**config.mk**
```make
export PLATFORM = ihp-sg13g2
export DESIGN_NAME = sr_shift_ctrl
export DESIGN_NICKNAME = d
export VERILOG_FILES = /design/src/rtl/sr_ctrl_pkg.sv /design/src/rtl/sr_bit_counter.sv /design/src/rtl/sr_shift_ctrl.sv
export SDC_FILE = /design/constraint.sdc
export NUM_CORES = 1
export LEC_CHECK = 0
export ABC_AREA = 1
export CORE_MARGIN = 20
export CORE_UTILIZATION = 61
export DETAILED_ROUTE_END_ITERATION = 16
export DONT_BUFFER_PORTS = 1
export PLACE_DENSITY = 0.91
export SETUP_SLACK_MARGIN = 0.1
export SYNTH_ARGS = -nofsm -noshare
export SYNTH_HDL_FRONTEND = slang
export SYNTH_SLANG_ARGS = --single-unit
```
**constraint.sdc**
```tcl
create_clock -name clk -period 1.6 [get_ports clk]
set_input_delay 0 -clock clk [delete_from_list [all_inputs] [get_ports clk]]
set_output_delay 0 -clock clk [all_outputs]
set_load 0.05 [all_outputs]
```
**src/rtl/sr_ctrl_pkg.sv**
```systemverilog
// Shared types for the shift-register fill/drain test controller.
// Holds the FSM state enum, phase encoding and default chain length.
package sr_ctrl_pkg;

  localparam int SR_LEN_DEF = 128;

  typedef enum logic [1:0] {
    S_IDLE  = 2'd0,
    S_FILL  = 2'd1,
    S_DRAIN = 2'd2,
    S_DONE  = 2'd3
  } state_t;

  // Phase A drives data with the strobe low, phase B raises the strobe.
  typedef enum logic {
    PH_A = 1'b0,
    PH_B = 1'b1
  } phase_t;

endpackage

```
**src/rtl/sr_bit_counter.sv**
```systemverilog
// Bit index / phase counter for the fill and drain passes.
// Ports: clr, en in; bit_idx, phase, last plus their next values out.
module sr_bit_counter
  import sr_ctrl_pkg::*;
#(
  parameter  int SR_LEN = SR_LEN_DEF,
  localparam int IW     = $clog2(SR_LEN)
) (
  input  logic          clk,
  input  logic          rst_n,
  input  logic          clr,
  input  logic          en,
  output logic [IW-1:0] bit_idx,
  output phase_t        phase,
  output logic          last,
  output logic [IW-1:0] idx_nxt,
  output phase_t        phase_nxt
);

  assign last = (bit_idx == IW'(SR_LEN - 1));

  // The next values are exported so the owner can register its
  // strobe and data outputs in step with the counter.
  always_comb begin
    idx_nxt   = bit_idx;
    phase_nxt = phase;
    if (clr) begin
      idx_nxt   = '0;
      phase_nxt = PH_A;
    end else if (en) begin
      if (phase == PH_B) begin
        phase_nxt = PH_A;
        idx_nxt   = last ? '0 : bit_idx + IW'(1);
      end else begin
        phase_nxt = PH_B;
      end
    end
  end

  always_ff @(posedge clk or negedge rst_n) begin
    if (!rst_n) begin
      bit_idx <= '0;
      phase   <= PH_A;
    end else begin
      bit_idx <= idx_nxt;
      phase   <= phase_nxt;
    end
  end

endmodule

```
**src/rtl/sr_shift_ctrl.sv**
```systemverilog
// Fill/drain test controller for an external latch shift register.
// Ports: start/abort/pattern in; sr_in/sr_clk/sr_out link; busy/done/pass/err_cnt.
module sr_shift_ctrl
  import sr_ctrl_pkg::*;
#(
  parameter  int SR_LEN = SR_LEN_DEF,
  parameter  int ERR_W  = 9,
  localparam int IW     = $clog2(SR_LEN)
) (
  input  logic             clk,
  input  logic             rst_n,
  input  logic             start,
  input  logic             abort,
  input  logic [7:0]       pattern,
  output logic             sr_in,
  output logic             sr_clk,
  input  logic             sr_out,
  output logic             busy,
  output logic             done,
  output logic             pass,
  output logic [ERR_W-1:0] err_cnt
);

  state_t           state_q;
  state_t           state_d;
  logic [7:0]       pat_q;
  logic [7:0]       pat_d;
  logic [ERR_W-1:0] err_work_q;
  logic             cap;
  logic             cnt_clr;
  logic             cnt_en;
  logic             xfer_end;
  logic             sample;
  logic             sr_in_d;
  logic             sr_clk_d;

  logic [IW-1:0]    bit_idx;
  logic [IW-1:0]    idx_nxt;
  phase_t           phase;
  phase_t           phase_nxt;
  logic             last;
  logic             unused_idx;

  sr_bit_counter #(
    .SR_LEN (SR_LEN)
  ) u_cnt (
    .clk       (clk),
    .rst_n     (rst_n),
    .clr       (cnt_clr),
    .en        (cnt_en),
    .bit_idx   (bit_idx),
    .phase     (phase),
    .last      (last),
    .idx_nxt   (idx_nxt),
    .phase_nxt (phase_nxt)
  );

  // Only the low three index bits select a pattern bit.
  assign unused_idx = ^{bit_idx, idx_nxt};

  assign xfer_end = (phase == PH_B) && last;

  always_comb begin
    state_d = state_q;
    cap     = 1'b0;
    cnt_clr = 1'b0;
    cnt_en  = 1'b0;
    sample  = 1'b0;
    unique case (state_q)
      S_IDLE: begin
        if (!abort && start) begin
          state_d = S_FILL;
          cap     = 1'b1;
          cnt_clr = 1'b1;
        end
      end
      S_FILL: begin
        if (abort) begin
          state_d = S_IDLE;
        end else begin
          cnt_en = 1'b1;
          if (xfer_end) state_d = S_DRAIN;
        end
      end
      S_DRAIN: begin
        if (abort) begin
          state_d = S_IDLE;
        end else begin
          cnt_en = 1'b1;
          sample = (phase == PH_A);
          if (xfer_end) state_d = S_DONE;
        end
      end
      S_DONE: begin
        state_d = S_IDLE;
      end
    endcase
  end

  // Strobe and data are registered from next-state values so the
  // shift-register clock comes straight off a flop.
  assign pat_d    = cap ? pattern : pat_q;
  assign sr_clk_d = ((state_d == S_FILL) || (state_d == S_DRAIN))
                    && (phase_nxt == PH_B);
  assign sr_in_d  = (state_d == S_FILL) && pat_d[idx_nxt[2:0]];

  always_ff @(posedge clk or negedge rst_n) begin
    if (!rst_n) begin
      state_q <= S_IDLE;
      pat_q   <= '0;
      sr_in   <= 1'b0;
      sr_clk  <= 1'b0;
    end else begin
      state_q <= state_d;
      pat_q   <= pat_d;
      sr_in   <= sr_in_d;
      sr_clk  <= sr_clk_d;
    end
  end

  // Running count for the test in progress; the visible result only
  // changes on completion, so an abort leaves the last result intact.
  always_ff @(posedge clk or negedge rst_n) begin
    if (!rst_n) begin
      err_work_q <= '0;
    end else if (cap) begin
      err_work_q <= '0;
    end else if (sample && (sr_out != pat_q[bit_idx[2:0]])
                 && (err_work_q != '1)) begin
      err_work_q <= err_work_q + ERR_W'(1);
    end
  end

  always_ff @(posedge clk or negedge rst_n) begin
    if (!rst_n) begin
      err_cnt <= '0;
      pass    <= 1'b0;
    end else if ((state_q == S_DRAIN) && (state_d == S_DONE)) begin
      err_cnt <= err_work_q;
      pass    <= (err_work_q == '0);
    end
  end

  assign busy = (state_q == S_FILL) || (state_q == S_DRAIN);
  assign done = (state_q == S_DONE);

endmodule

```
**ihp-sg13g2_excerpts/config.mk**
```make
# Some lines of ihp-sg13g2/config.mk
# The design's config.mk overrides what is set with ?=.
export DONT_USE_CELLS += \
sg13g2_lgcp_1 \
sg13g2_sighold \
sg13g2_slgcp_1 \
sg13g2_dfrbp_2
export IO_PLACER_V ?= Metal2
export IO_PLACER_H ?= Metal3
export CORE_MARGIN ?= 17.5
export PLACE_DENSITY ?= 0.65
export MIN_ROUTING_LAYER    ?= Metal2
export MAX_ROUTING_LAYER    ?= Metal5
```
**ihp-sg13g2_excerpts/tech.lef**
```lef
# Some lines of ihp-sg13g2/lef/sg13g2_tech.lef
LAYER Metal1
  TYPE ROUTING ;
  DIRECTION HORIZONTAL ;
  PITCH 0.42 ;
  WIDTH 0.16 ;
END Metal1
LAYER Metal2
  TYPE ROUTING ;
  DIRECTION VERTICAL ;
  PITCH 0.48 ;
  WIDTH 0.20 ;
END Metal2
LAYER Metal3
  TYPE ROUTING ;
  DIRECTION HORIZONTAL ;
  PITCH 0.42 ;
  WIDTH 0.20 ;
END Metal3
LAYER Metal4
  TYPE ROUTING ;
  DIRECTION VERTICAL ;
  PITCH 0.48 ;
  WIDTH 0.20 ;
END Metal4
LAYER Metal5
  TYPE ROUTING ;
  DIRECTION HORIZONTAL ;
  PITCH 0.42 ;
  WIDTH 0.20 ;
END Metal5
# Some lines of ihp-sg13g2/lef/sg13g2_stdcell.lef
SITE CoreSite
  CLASS CORE ;
  SIZE 0.48 BY 3.78 ;
END CoreSite
```
**ihp-sg13g2_excerpts/setRC.tcl**
```tcl
# Some lines of ihp-sg13g2/setRC.tcl
# kohm/um and pF/um, for estimates until the routed wires are extracted.
set_layer_rc -layer Metal2 -resistance 2.53519E-03 -capacitance 1.69121E-04
set_layer_rc -layer Metal3 -resistance 1.54329E-03 -capacitance 1.82832E-04
set_layer_rc -layer Metal4 -resistance 6.31424E-04 -capacitance 1.66454E-04
set_layer_rc -layer Metal5 -resistance 6.84051E-04 -capacitance 8.57431E-05
set_wire_rc -signal -resistance 2.07259E-03 -capacitance 1.73072E-04
set_wire_rc -clock -resistance 2.48603E-03 -capacitance 1.44812E-04
```
**ihp-sg13g2_excerpts/cells.lib**
```liberty
/* Excerpt of the cell library that the flow read, with its values unchanged. Cells: for some kinds
   of gate, the type with the most total area after synthesis of the first run. It also covers part
   of the worst setup path after layout of the first run. Some of that path's arcs have their delay
   table, with only the index points near the path's slews and loads. Further tables are examples,
   with their first few index points only. Other cells, attributes and tables are omitted. */
/* ihp-sg13g2/lib/sg13g2_stdcell_typ_1p20V_25C.lib */
library (sg13g2_stdcell_typ_1p20V_25C) {
  delay_model : table_lookup;
  capacitive_load_unit (1,pf);
  leakage_power_unit : "1pW";
  time_unit : "1ns";
  voltage_unit : "1V";
  nom_temperature : 25;
  nom_voltage : 1.2;
  operating_conditions (sg13g2_stdcell_typ_1p20V_25C) {
    process : 1;
    temperature : 25;
    voltage : 1.2;
  }
  lu_table_template (TIMING_DELAY_7x7ds1) {
    variable_1 : input_net_transition;
    variable_2 : total_output_net_capacitance;
  }
  power_lut_template (passive_POWER_7x1ds1) {
    variable_1 : input_transition_time;
  }
  cell (sg13g2_a21oi_1) {
    area : 9.072;
    cell_leakage_power : 114.477;
    pin (Y) {
      direction : "output";
      function : "!((A1*A2)+B1)";
      timing () {
        related_pin : "A1";
        timing_sense : negative_unate;
        timing_type : combinational;
        cell_fall (TIMING_DELAY_7x7ds1) {
          index_1 ("0.0186, 0.0966");
          index_2 ("0.001, 0.0234, 0.039");
          values ( \
            "0.0394872, 0.134277, 0.198303", \
            "0.0686326, 0.176287, 0.240891" \
          );
        }
      }
    }
    pin (A1) {
      direction : "input";
      capacitance : 0.00301392;
    }
    pin (A2) {
      direction : "input";
      capacitance : 0.00304949;
    }
    pin (B1) {
      direction : "input";
      capacitance : 0.00287829;
    }
  }
  cell (sg13g2_dfrbpq_1) {
    area : 48.9888;
    cell_leakage_power : 510.516;
    pin (Q) {
      direction : "output";
      function : "IQ";
      timing () {
        related_pin : "CLK";
        timing_sense : non_unate;
        timing_type : rising_edge;
        cell_rise (TIMING_DELAY_7x7ds1) {
          index_1 ("0.0186, 0.0966");
          index_2 ("0.001, 0.0234");
          values ( \
            "0.156312, 0.221556", \
            "0.193883, 0.259702" \
          );
        }
      }
    }
    pin (CLK) {
      direction : "input";
      capacitance : 0.00276968;
      internal_power () {
        rise_power (passive_POWER_7x1ds1) {
          index_1 ("0.0186, 0.0966");
          values ( \
            "0.0110468, 0.0106605" \
          );
        }
      }
    }
    pin (D) {
      direction : "input";
      capacitance : 0.00141962;
    }
    pin (RESET_B) {
      direction : "input";
      capacitance : 0.00508666;
    }
    ff (IQ,IQN) {
      clear : "RESET_B'";
      clocked_on : "CLK";
      next_state : "D";
    }
  }
  cell (sg13g2_inv_1) {
    area : 5.4432;
    cell_leakage_power : 63.0032;
    pin (Y) {
      direction : "output";
      function : "!(A)";
    }
    pin (A) {
      direction : "input";
      capacitance : 0.00286745;
    }
  }
  cell (sg13g2_inv_4) {
    area : 10.8864;
    pin (Y) {
      direction : "output";
      function : "!(A)";
      timing () {
        related_pin : "A";
        timing_sense : negative_unate;
        timing_type : combinational;
        cell_fall (TIMING_DELAY_7x7ds1) {
          index_1 ("0.0966, 0.174, 0.3294");
          index_2 ("0.001, 0.0936");
          values ( \
            "0.0319803, 0.117677", \
            "0.0399339, 0.151627", \
            "0.0498548, 0.202455" \
          );
        }
      }
    }
    pin (A) {
      direction : "input";
      capacitance : 0.0112211;
    }
  }
  cell (sg13g2_nand2_1) {
    area : 7.2576;
    cell_leakage_power : 81.2456;
    pin (Y) {
      direction : "output";
      function : "!(A*B)";
      timing () {
        related_pin : "A";
        timing_sense : negative_unate;
        timing_type : combinational;
        cell_fall (TIMING_DELAY_7x7ds1) {
          index_1 ("0.0186, 0.0966");
          index_2 ("0.001, 0.0234");
          values ( \
            "0.0301493, 0.124142", \
            "0.0529312, 0.165599" \
          );
        }
      }
    }
    pin (A) {
      direction : "input";
      capacitance : 0.00288593;
    }
    pin (B) {
      direction : "input";
      capacitance : 0.00297812;
    }
  }
  cell (sg13g2_nor2_1) {
    area : 7.2576;
    cell_leakage_power : 82.9235;
    pin (Y) {
      direction : "output";
      function : "!(A+B)";
    }
    pin (A) {
      direction : "input";
      capacitance : 0.00304068;
    }
    pin (B) {
      direction : "input";
      capacitance : 0.00291906;
    }
  }
  cell (sg13g2_nor3_2) {
    area : 16.3296;
    pin (Y) {
      direction : "output";
      function : "!(A+B+C)";
      timing () {
        related_pin : "A";
        timing_sense : negative_unate;
        timing_type : combinational;
        cell_rise (TIMING_DELAY_7x7ds1) {
          index_1 ("0.0186, 0.0966");
          index_2 ("0.001, 0.0468");
          values ( \
            "0.0698204, 0.274513", \
            "0.0948904, 0.301871" \
          );
        }
      }
    }
    pin (A) {
      direction : "input";
      capacitance : 0.00575969;
    }
    pin (B) {
      direction : "input";
      capacitance : 0.0057518;
    }
    pin (C) {
      direction : "input";
      capacitance : 0.00557185;
    }
  }
}
```
Yosys cells after proc, flatten, opt, wreduce, memory -nomap -nowiden
Cells that the tools add are included.

Bits of input ports: 13. Word-level logic and storage cells: 67. Output and inout bits: 14. Register bits: 39.

Add/subtract/negate cells: 2. Order comparisons: 2. Equal/unequal tests: 9. Multiplexer cells: 26. Bitwise gates (word level): 1. Reduce and logical (&&, ||, !) cells: 17.

Operators by type and width (number): $mux 7 (4); $mux 9 (2); $mux 1 (11); $mux 2 (5); $add 9x1->9 const B (1); $logic_not 9->1 (1); $ne 9x9->1 const B (1); $eq 2x2->1 const B (4); $lt 3x4->1 const B (2); $mux 8 (1); $pmux 2 s4 (1); $add 7x1->7 const B (1); $eq 7x7->1 const B (1); $logic_and 1x1->1 (7); $bmux 1 s3 (2); $reduce_bool 2->1 (3); $eq 2x1->1 const B (2); $logic_not 2->1 (1); $logic_or 1x1->1 (2); $reduce_and 2->1 (1); $reduce_or 2->1 (1); $logic_not 1->1 (1); $ne 1x1->1 (1); $not 1->1 (1).

Depth between registers and ports, before layout
Gate-level depths: netlist of the first run.

Depth in word-level cells: 8. Mapped depth: 12. Gate-level depth less buffers: 12.

Cells and area by module
Synthesis of the first run repeated with hierarchy kept, for this count alone.

Cell total of the unflattened synthesis: 252. Area, all modules: 3583.4 um^2.

By module, submodules not included: sr_shift_ctrl (area each 2901.2 um^2, times used 1, cells each 208); sr_bit_counter (area each 682.2 um^2, times used 1, cells each 44).

Worst setup path before layout of the first run
OpenSTA, ideal clock, no wires.

Kind: reg2reg. From: reg state_q[1]. To: reg sr_in. Required time: 1.482 ns. Clock period less this slack: 1.455 ns. Arrival: 1.338 ns. Path slack: 0.145 ns. Cell stages (with the launch flop): 11. Setup time: 0.118 ns. Path through: dfrbpq_1 > xor2_1 > nand3_1 > buf_2 > nand2_1 > inv_1 > nor2_1 > nand2b_1 > nand3_1 > nand3_1 > nor2b_1.

Longest elaborated chain between the ends: 8. Elaborated cells on any way between the ends: 20.

RTL lines: start: declaration (RTL line sr_shift_ctrl.sv:24) `state_t state_q;`; start signal: assignment (RTL line sr_shift_ctrl.sv:114) `state_q <= state_d;`; $eq 2x2->1 or $eq 2x1->1 (tied branches) (RTL line sr_shift_ctrl.sv:69) `unique case (state_q)`; $reduce_or 2->1 (no source line); $mux 1; $mux 7 (RTL line sr_bit_counter.sv:30) `end else if (en) begin`; $mux 7 (*) (RTL line sr_bit_counter.sv:27) `if (clr) begin`; named net idx_nxt[0] (RTL line sr_shift_ctrl.sv:38) `logic [IW-1:0] idx_nxt;`; $bmux 1 s3 (*) (RTL line sr_shift_ctrl.sv:105) `assign sr_in_d = (state_d == S_FILL) && pat_d[idx_nxt[2:0]];`; $mux 1 (not written as such) (*) (RTL line sr_shift_ctrl.sv:105); $logic_and 1x1->1 (*) (RTL line sr_shift_ctrl.sv:105); named net sr_in_d (RTL line sr_shift_ctrl.sv:34) `logic sr_in_d;`; end signal: assignment (RTL line sr_shift_ctrl.sv:116) `sr_in <= sr_in_d;`; end: declaration (RTL line sr_shift_ctrl.sv:15) `output logic sr_in,`.

The timed path passes the listed nets; every way through them passes the cells marked *. The select of a mux whose other input is x is not followed. A chain may end at the register's enable or synchronous reset.

Worst setup path in the final report of the first run
From: reg err_work_q[2]. To: reg err_work_q[7].

Longest elaborated chain between the ends: 3. Elaborated cells on any way between the ends: 6.

RTL lines: start: declaration (RTL line sr_shift_ctrl.sv:28) `logic [ERR_W-1:0] err_work_q;`; start signal: assignment (RTL line sr_shift_ctrl.sv:130) `err_work_q <= err_work_q + ERR_W'(1);`; $add 9x1->9 or $ne 9x9->1 (tied branches) (RTL line sr_shift_ctrl.sv:130, sr_shift_ctrl.sv:129); $mux 9 or $logic_and 1x1->1 (tied branches) (RTL line sr_shift_ctrl.sv:128, sr_shift_ctrl.sv:129); $mux 9 or $reduce_bool 2->1 (tied branches).

Several ways; a longest one is shown, not always the timed one. The select of a mux whose other input is x is not followed.

Cells and area after synthesis of the first run, for the excerpt's cell types
Instances and area: dfrbpq_1 (number 39, total area 1910.6 um^2); a21oi_1 (number 21, total area 190.5 um^2); nand2_1 (number 25, total area 181.4 um^2); inv_1 (number 33, total area 179.6 um^2); nor2_1 (number 22, total area 159.7 um^2); nor3_2 (number 2, total area 32.7 um^2); inv_4 (number 2, total area 21.8 um^2); other types (22) (number 84, total area 943.5 um^2); total (number 228, total area 3619.7 um^2).

Slew, load and delay along the final worst setup path of the first run
With extracted wires. A load is pins plus wire; the timer also models wire resistance, so a delay can differ from the table's value at that load.

Kind: reg2reg. Clock arrival at the launching flip-flop: 0.2192 ns.

Arcs: dfrbpq_1 (pins CLK to Q, edges rise to rise, input wire delay 0.0000 ns, input transition 0.0393 ns, fanout 5, load capacitance 0.0228 pF, arc delay 0.2298 ns); inv_1 (pins A to Y, edges rise to fall, input wire delay 0.0002 ns, input transition 0.0991 ns, fanout 2, load capacitance 0.0107 pF, arc delay 0.0741 ns); nor3_2 (pins A to Y, edges fall to rise, input wire delay 0.0001 ns, input transition 0.0532 ns, fanout 4, load capacitance 0.0224 pF, arc delay 0.1770 ns); nand2_2 (pins A to Y, edges rise to fall, input wire delay 0.0002 ns, input transition 0.1726 ns, fanout 2, load capacitance 0.0101 pF, arc delay 0.0891 ns); nor2_2 (pins B to Y, edges fall to rise, input wire delay 0.0000 ns, input transition 0.0649 ns, fanout 3, load capacitance 0.0151 pF, arc delay 0.0913 ns); nand2_2 (pins A to Y, edges rise to fall, input wire delay 0.0001 ns, input transition 0.0835 ns, fanout 3, load capacitance 0.0114 pF, arc delay 0.0718 ns); nor2_1 (pins B to Y, edges fall to rise, input wire delay 0.0000 ns, input transition 0.0544 ns, fanout 2, load capacitance 0.0073 pF, arc delay 0.0846 ns); a21oi_1 (pins A1 to Y, edges rise to fall, input wire delay 0.0000 ns, input transition 0.0835 ns, fanout 1, load capacitance 0.0060 pF, arc delay 0.0873 ns); nand2_2 (pins B to Y, edges fall to rise, input wire delay 0.0000 ns, input transition 0.0630 ns, fanout 7, load capacitance 0.0462 pF, arc delay 0.1132 ns); inv_4 (pins A to Y, edges rise to fall, input wire delay 0.0010 ns, input transition 0.1093 ns, fanout 6, load capacitance 0.0262 pF, arc delay 0.0576 ns); nand2_1 (pins A to Y, edges fall to rise, input wire delay 0.0003 ns, input transition 0.0401 ns, fanout 2, load capacitance 0.0077 pF, arc delay 0.0495 ns); nand2_1 (pins A to Y, edges rise to fall, input wire delay 0.0000 ns, input transition 0.0466 ns, fanout 1, load capacitance 0.0035 pF, arc delay 0.0496 ns); nor2_1 (pins A to Y, edges fall to rise, input wire delay 0.0000 ns, input transition 0.0492 ns, fanout 1, load capacitance 0.0035 pF, arc delay 0.0662 ns).

Arrival: 1.4624 ns. Required time: 1.6991 ns. Path slack: 0.2367 ns.

==> results.yml, run 1 <==
worst_hold_path:
  min_path_type: "input pin to register"
  worstHoldStart: "start"
critical_path:
  cp.arrival_ns: 1.46
  cp_max_fo: 7
  critical_path_required_ns: 1.70
  start_kind: "register"
  crit_start: "err_work_q[2]$_DFFE_PN0P_"
  r2r-start: "err_work_q[2]$_DFFE_PN0P_"
  cp-end-kind: "register"
  worstSetupPathType: "register to register"
yosys:
  yosysTopAreaCell: "dfrbpq_1"
  ys_ff_latch: 39
  synthCells: 228
  yosysMostFrequentCell: "dfrbpq_1"
  syn-num-nets: 241
  seq_area_frac_synth_pct: 52.8
  yosys-top-cells-area: "dfrbpq_1 53%, a21oi_1 5.3%, nand2_1 5.0%"
  ys_top_cells_by_count: "39 x dfrbpq_1, 33 x inv_1, 25 x nand2_1"
  ys_warn_count: 1
  avgSynthCellArea_um2: 15.9
  yosysTopAreaCellShare_pct: 52.8
  synthesis.area_um2: 3620
  ys.flop_type: "dfrbpq_1"
  synth_cell_types: 29
global_routing:
  metal4_usage_pct: 0
  use_metal3_pct: 9.73
  first_global_vias: 1492
  antenna_found_initial: 0
  grt_pass1_wl_mm: 8.99
  grt_max_degree: 40
  use_metal2_pct: 14.4
  grt_use_total_pct: 5.89
  gr-total-overflow: 0
  grt.busiest_layer: "Metal2"
pwr:
  power_switching_w: 0.000414
  fin_total_pwr_w: 0.00214
  pwr-share-comb_pct: 11.5
  clockPowerShare_pct: 19.3
  powerDensity_nw_per_um2: 537
  ir_drop_mv: 3.74
  seqPwrFrac_pct: 69.1
  power.internal_w: 0.00172
  swShare_pct: 19.3
  cellLeakagePower_nw: 120
sta:
  worstMarginPinSlew_ns: 0.270
  post-route-period-util_pct: 85.2
  relSlewSlack_pct: 89.2
  finalSetupTns_ns: 0
  post-route-min-period_ns: 1.36
  timing.final.ws_setup_ns: 0.237
  rsz0062_at_grt: "no"
  max_freq_mhz: 734
  drv_slew: 0
  drv_fanout: 0
  finalClockSkew_ns: 0.00746
  setup_viol: 0
  hold_viol: 0
cts:
  cts.clk_slew.worst_paths_ns: 0.04
  htreeDepth: 3
  cts.sinks: 39
  cts_made_buffers: 9
  clk_latency_ns: 0.22
  clockBufferDepth: 2
  cts_tree: "done"
  root_buffer: "buf_4"
floorplan:
  start_util_pct: 65.6
  core_area_um2: 5520
  fp.dieArea_um2: 13700
  core.rowCount: 19
  taps: 0
  die_h_um: 117
  die_w_um: 117
  io_pins: 27
routing:
  via_per_inst: 5.99
  wire_per_inst_um: 22.2
  firstDrtPassIters: 4
  postRouteAntennaNets: 0
  drt_iter0_drc: 73
  routed_wl_mm: 5.83
  drc: 0
  vias: 1576
job:
  drv_cap: 0
placed_design:
  place_area_um2: 3580
  dp_hpwl_mm: 4.21
  gp_congestion: 0.491
  port_buffers: 0
  dpl_worst_slack_ns: 0.0580
finish:
  finalCoreUtilization_pct: 72.2
  diodes: 0
  fillers: 244
  drive_above_1_share_pct: 13.7
  area_growth_pct: 9.97
  nets: 277
  fin_area_um2: 3980
run_status:
  status: "finished, final reports clean"
==> per-layer routing <==
metal,wire length [um],up-vias
Metal1,-,838
Metal2,2940,700
Metal3,2780,38
Metal4,112,0
Metal5,0,-
==> state kept, by name, indices dropped and copies added, names as in the netlist, 2 cells and up <==
register       flops
pat_q              8
err_cnt            9
err_work_q         9
u_cnt.bit_idx      7
state_q            2
==> cells by family after synthesis <==
logic type | count (synthesis) | share of synthesized area [%]
buf+inv | 43 | 8.77
mux | 5 | 2.66
flops | 39 | 52.8
xor+xnor | 3 | 1.20
simple gates | 91 | 21.7
compound gates | 47 | 12.9
==> per-stage QoR <==
stage,hold slack [ns],instances
after floorplan,0.0970,228
after global placement,0.116,230
after detailed placement,0.121,230
after CTS,0.0519,253
after global routing,0.0567,263
final,0.0565,263
==> final timing paths <==
check	endpoint	slack (ns)	depth (start not counted)
max reg2reg	err_work_q[7]$_DFFE_PN0P_	0.24	12
min in group asynchronous	err_work_q[3]$_DFFE_PN0P_	0.47	2
max	err_work_q[7]$_DFFE_PN0P_	0.24	12
min	sr_in$_DFF_PN0_	0.06	4
min reg2reg	err_work_q[7]$_DFFE_PN0P_	0.31	2
max in group asynchronous	err_cnt[8]$_DFFE_PN0P_	0.59	4
==> cell usage in the layout (no fill, tap or decap) <==
master and instances:
dlygate4sd3_1 10, buf_2 2, nor3_1 3, mux2_2 3, nor4_1 2, a21oi_1 21, nor2b_2 1, inv_1 34
nand2b_2 1, nand4_1 1, a21o_1 5, nand3_1 17, inv_4 2, buf_1 18, nand2b_1 4, nor2_2 3
dfrbpq_1 39, o21ai_1 17, xnor2_1 2, inv_2 2, nor2_1 22, mux2_1 2, nand2_2 6, a21oi_2 4
nand2_1 25, xor2_1 1, buf_4 10, nor2b_1 4, nor3_2 2
==> power by group through the flow <==
stage	logic, W	registers [W]	clock network (W)
after floorplan	0.000170	0.00148	0
after global placement	0.000207	0.00149	0
after detailed placement	0.000212	0.00149	0
after CTS	0.000240	0.00148	0.000424
after global routing	0.000278	0.00148	0.000459
final	0.000247	0.00148	0.000413
==> worst max-delay path: stages (launching register included) <==
cell and delay [ns]:
dfrbpq_1 0.23, inv_1 0.07, nor3_2 0.18, nand2_2 0.09, nor2_2 0.09, nand2_2 0.07, nor2_1 0.08, a21oi_1 0.09
nand2_2 0.11, inv_4 0.06, nand2_1 0.05, nand2_1 0.05, nor2_1 0.07
==> area by class of cell <==
type | count | area (um2) | share of cell area (%)
clock buffers | 9 | 131 | 3.28
clock inverters | 1 | 5.44 | 0.137
inverters | 37 | 216 | 5.42
multi-input cells | 146 | 1390 | 35.0
flip-flops and latches | 39 | 1910 | 48.0
repair buffers | 31 | 327 | 8.20
==> repair_timing <==
item / CTS / global route
endpoints found under the setup margin: 4 / 8
hold buffers: 10 / 0
setup buffers: 3 / 4
pin swaps: 0 / 1
hold endpoints to repair: 51 / 0
gates resized for setup: 0 / 1
No activity file was read; power rests on OpenSTA's default activity.
==> run 2: changes to the inputs <==
- CORE_UTILIZATION: 61 -> 63
- CTS_BUF_LIST: unset -> sg13g2_buf_8
- PLACE_DENSITY: 0.91 -> 0.94
==> run 2 against run 1 <==
Non-clock buffer count increased by 1. Power grew 11%. Design area is 1.1% higher. Critical path type unchanged. Largest cell class unchanged. Largest power group unchanged. Highest routed layer unchanged.
==> results.yml, run 2 (synthesis gave the netlist of run 1 again) <==
run_status:
  status: "finished, final reports clean"
cts:
  htreeDepth: 3
  cts.sinks: 39
  cts_tree: "done"
  clockBufferDepth: 2
  cts.clk_slew.worst_paths_ns: 0.03
  clk_latency_ns: 0.17
  cts_made_buffers: 9
  root_buffer: "buf_8"
placed_design:
  port_buffers: 0
  gp_congestion: 0.500
  dp_hpwl_mm: 4.21
  place_area_um2: 3600
  dp.cells: 233
sta:
  drv_fanout: 0
  setup_viol: 0
  post-route-period-util_pct: 87.7
  relSlewSlack_pct: 89.5
  worstMarginPinSlew_ns: 0.263
  max_freq_mhz: 713
  post-route-min-period_ns: 1.40
  finalClockSkew_ns: 0.00242
  finalSetupTns_ns: 0
  drv_slew: 0
  hold_viol: 0
  rsz0062_at_grt: "no"
critical_path:
  cp_top_family: "simple AND/OR/NAND/NOR gates"
  rr_endpoint: "err_work_q[7]$_DFFE_PN0P_"
  worst-r2r-setup-slack_ns: 0.20
  path_buf_inv: 1
  slowest_delay_ns: 0.21
  worstSetupPathType: "register to register"
  cp_max_fo: 7
  cp.arrival_ns: 1.44
  ff2ff_path_depth: 12
  crit_path_cell_trace: "nand2_2, nor3_2, nand2_2, nor2_2, nand2_2, nor2_1, a21oi_1, nand2_2, inv_4, nand2_1, nand2_1, nor2_1"
  start_kind: "register"
  crit_path_frequent_cell: "nand2_2"
  r2r-start: "err_work_q[0]$_DFFE_PN0P_"
  cp_slowest_cell: "dfrbpq_1"
  critical_path_required_ns: 1.64
  crit_start: "err_work_q[0]$_DFFE_PN0P_"
  cp-end-kind: "register"
routing:
  wl_metal3_mm: 2.78
  dr_wl_metal4_um: 213
  drc: 0
  metal2_length_mm: 3.12
  via_per_inst: 5.97
  postRouteAntennaNets: 0
  firstDrtPassIters: 4
  routed_wl_mm: 6.11
  vias: 1577
  wire_per_inst_um: 23.1
  drt_iter0_drc: 97
floorplan:
  start_util_pct: 66.9
  core.rowCount: 19
  die_w_um: 116
  fp.dieArea_um2: 13400
  taps: 0
  die_h_um: 116
  io_pins: 27
  core_area_um2: 5410
finish:
  finalCoreUtilization_pct: 74.4
  final_common_cell: "dfrbpq_1"
  drive_above_1_share_pct: 14.0
  diodes: 0
  fin_area_um2: 4030
  final_cells: 264
  nets: 278
  final_cell_mix: "39 x dfrbpq_1, 34 x inv_1, 25 x nand2_1"
  fillers: 231
  area_growth_pct: 11.2
  top_regs: "err_cnt x9, err_work_q x9, pat_q x8"
pwr:
  swShare_pct: 18.7
  clockPowerShare_pct: 27.4
  pwr-share-comb_pct: 10.3
  cellLeakagePower_nw: 115
  power.internal_w: 0.00193
  ir_drop_mv: 5.55
  powerDensity_nw_per_um2: 590
  power_switching_w: 0.000445
  seqPwrFrac_pct: 62.4
  fin_total_pwr_w: 0.00238
global_routing:
  first_global_vias: 1536
  antenna_found_initial: 0
  grt_pass1_wl_mm: 9.23
  grt_max_degree: 40
  gr-total-overflow: 0
  grt_use_total_pct: 6.16
worst_hold_path:
  whs_endpoint: "state_q[1]$_DFF_PN0_"
  worstHoldStart: "abort"
  min_path_type: "input pin to register"
  worstHoldPathCells: 3
job:
  drv_cap: 0
-- run 2: cell count changes in the layout (fill, tap and decap cells not counted) --
cell / previous run / this run
buf_2: 2 / 3
buf_8: 0 / 9
dlygate4sd3_1: 10 / 5
buf_1: 18 / 23
buf_4: 10 / 1
-- run 2: through the flow --
stage,worst slack (ns),hold slack [ns]
final,0.197,0.0194
after global routing,0.0614,0.0213
after CTS,0.124,0.0113
after detailed placement,0.0696,0.111
after global placement,0.163,0.113
after floorplan,0.145,0.0970
-- run 2: worst max path at each step --
stage                                           end  slack, ns  cells after the start
final                     err_work_q[7]$_DFFE_PN0P_       0.20                     12
after global routing               pass$_DFFE_PN0P_       0.06                     11
after CTS                    err_cnt[3]$_DFFE_PN0P_       0.12                     10
after detailed placement     err_cnt[2]$_DFFE_PN0P_       0.07                     10
after global placement       err_cnt[5]$_DFFE_PN0P_       0.16                     10
after floorplan                     sr_in$_DFF_PN0_       0.14                     10
-- run 2: what timing repair did --
item	4_1_cts	5_1_grt
endpoints found under the hold margin	43	0
setup buffers	0	10
endpoints found under the setup margin	3	12
gates resized for setup	1	0
pin swaps	0	2
hold buffers	5	0
-- run 2: routing by layer --
layer	vias to the layer above	track usage, %	part of all wire [%]
Metal4	0	0.315	3.5
Metal1	841	-	-
Metal5	-	0	0
Metal2	699	15.6	51
Metal3	37	9.54	45
-- run 2: final cells by class --
class / count / area, um2 / share of cell area (%)
sequential: 39 / 1910 / 47.5
multi-input combinational: 146 / 1390 / 34.6
timing repair buffer: 32 / 290 / 7.21
inverter: 37 / 216 / 5.36
clock buffer: 9 / 212 / 5.27
clock inverter: 1 / 5.44 / 0.135
-- run 2: power groups by stage --
stage                     sequential [W]  clock, W  combinational (W)
after floorplan                  0.00148         0           0.000170
after global placement           0.00149         0           0.000209
after detailed placement         0.00149         0           0.000215
after CTS                        0.00148  0.000659           0.000235
after global routing             0.00149  0.000696           0.000274
final                            0.00148  0.000650           0.000243
-- run 2: tightest hold or removal path: cells and delay by family --
kind	cells	cell delay (ns)
simple gates	1	0.07
buf+inv	1	0.04
compound gates	1	0.04
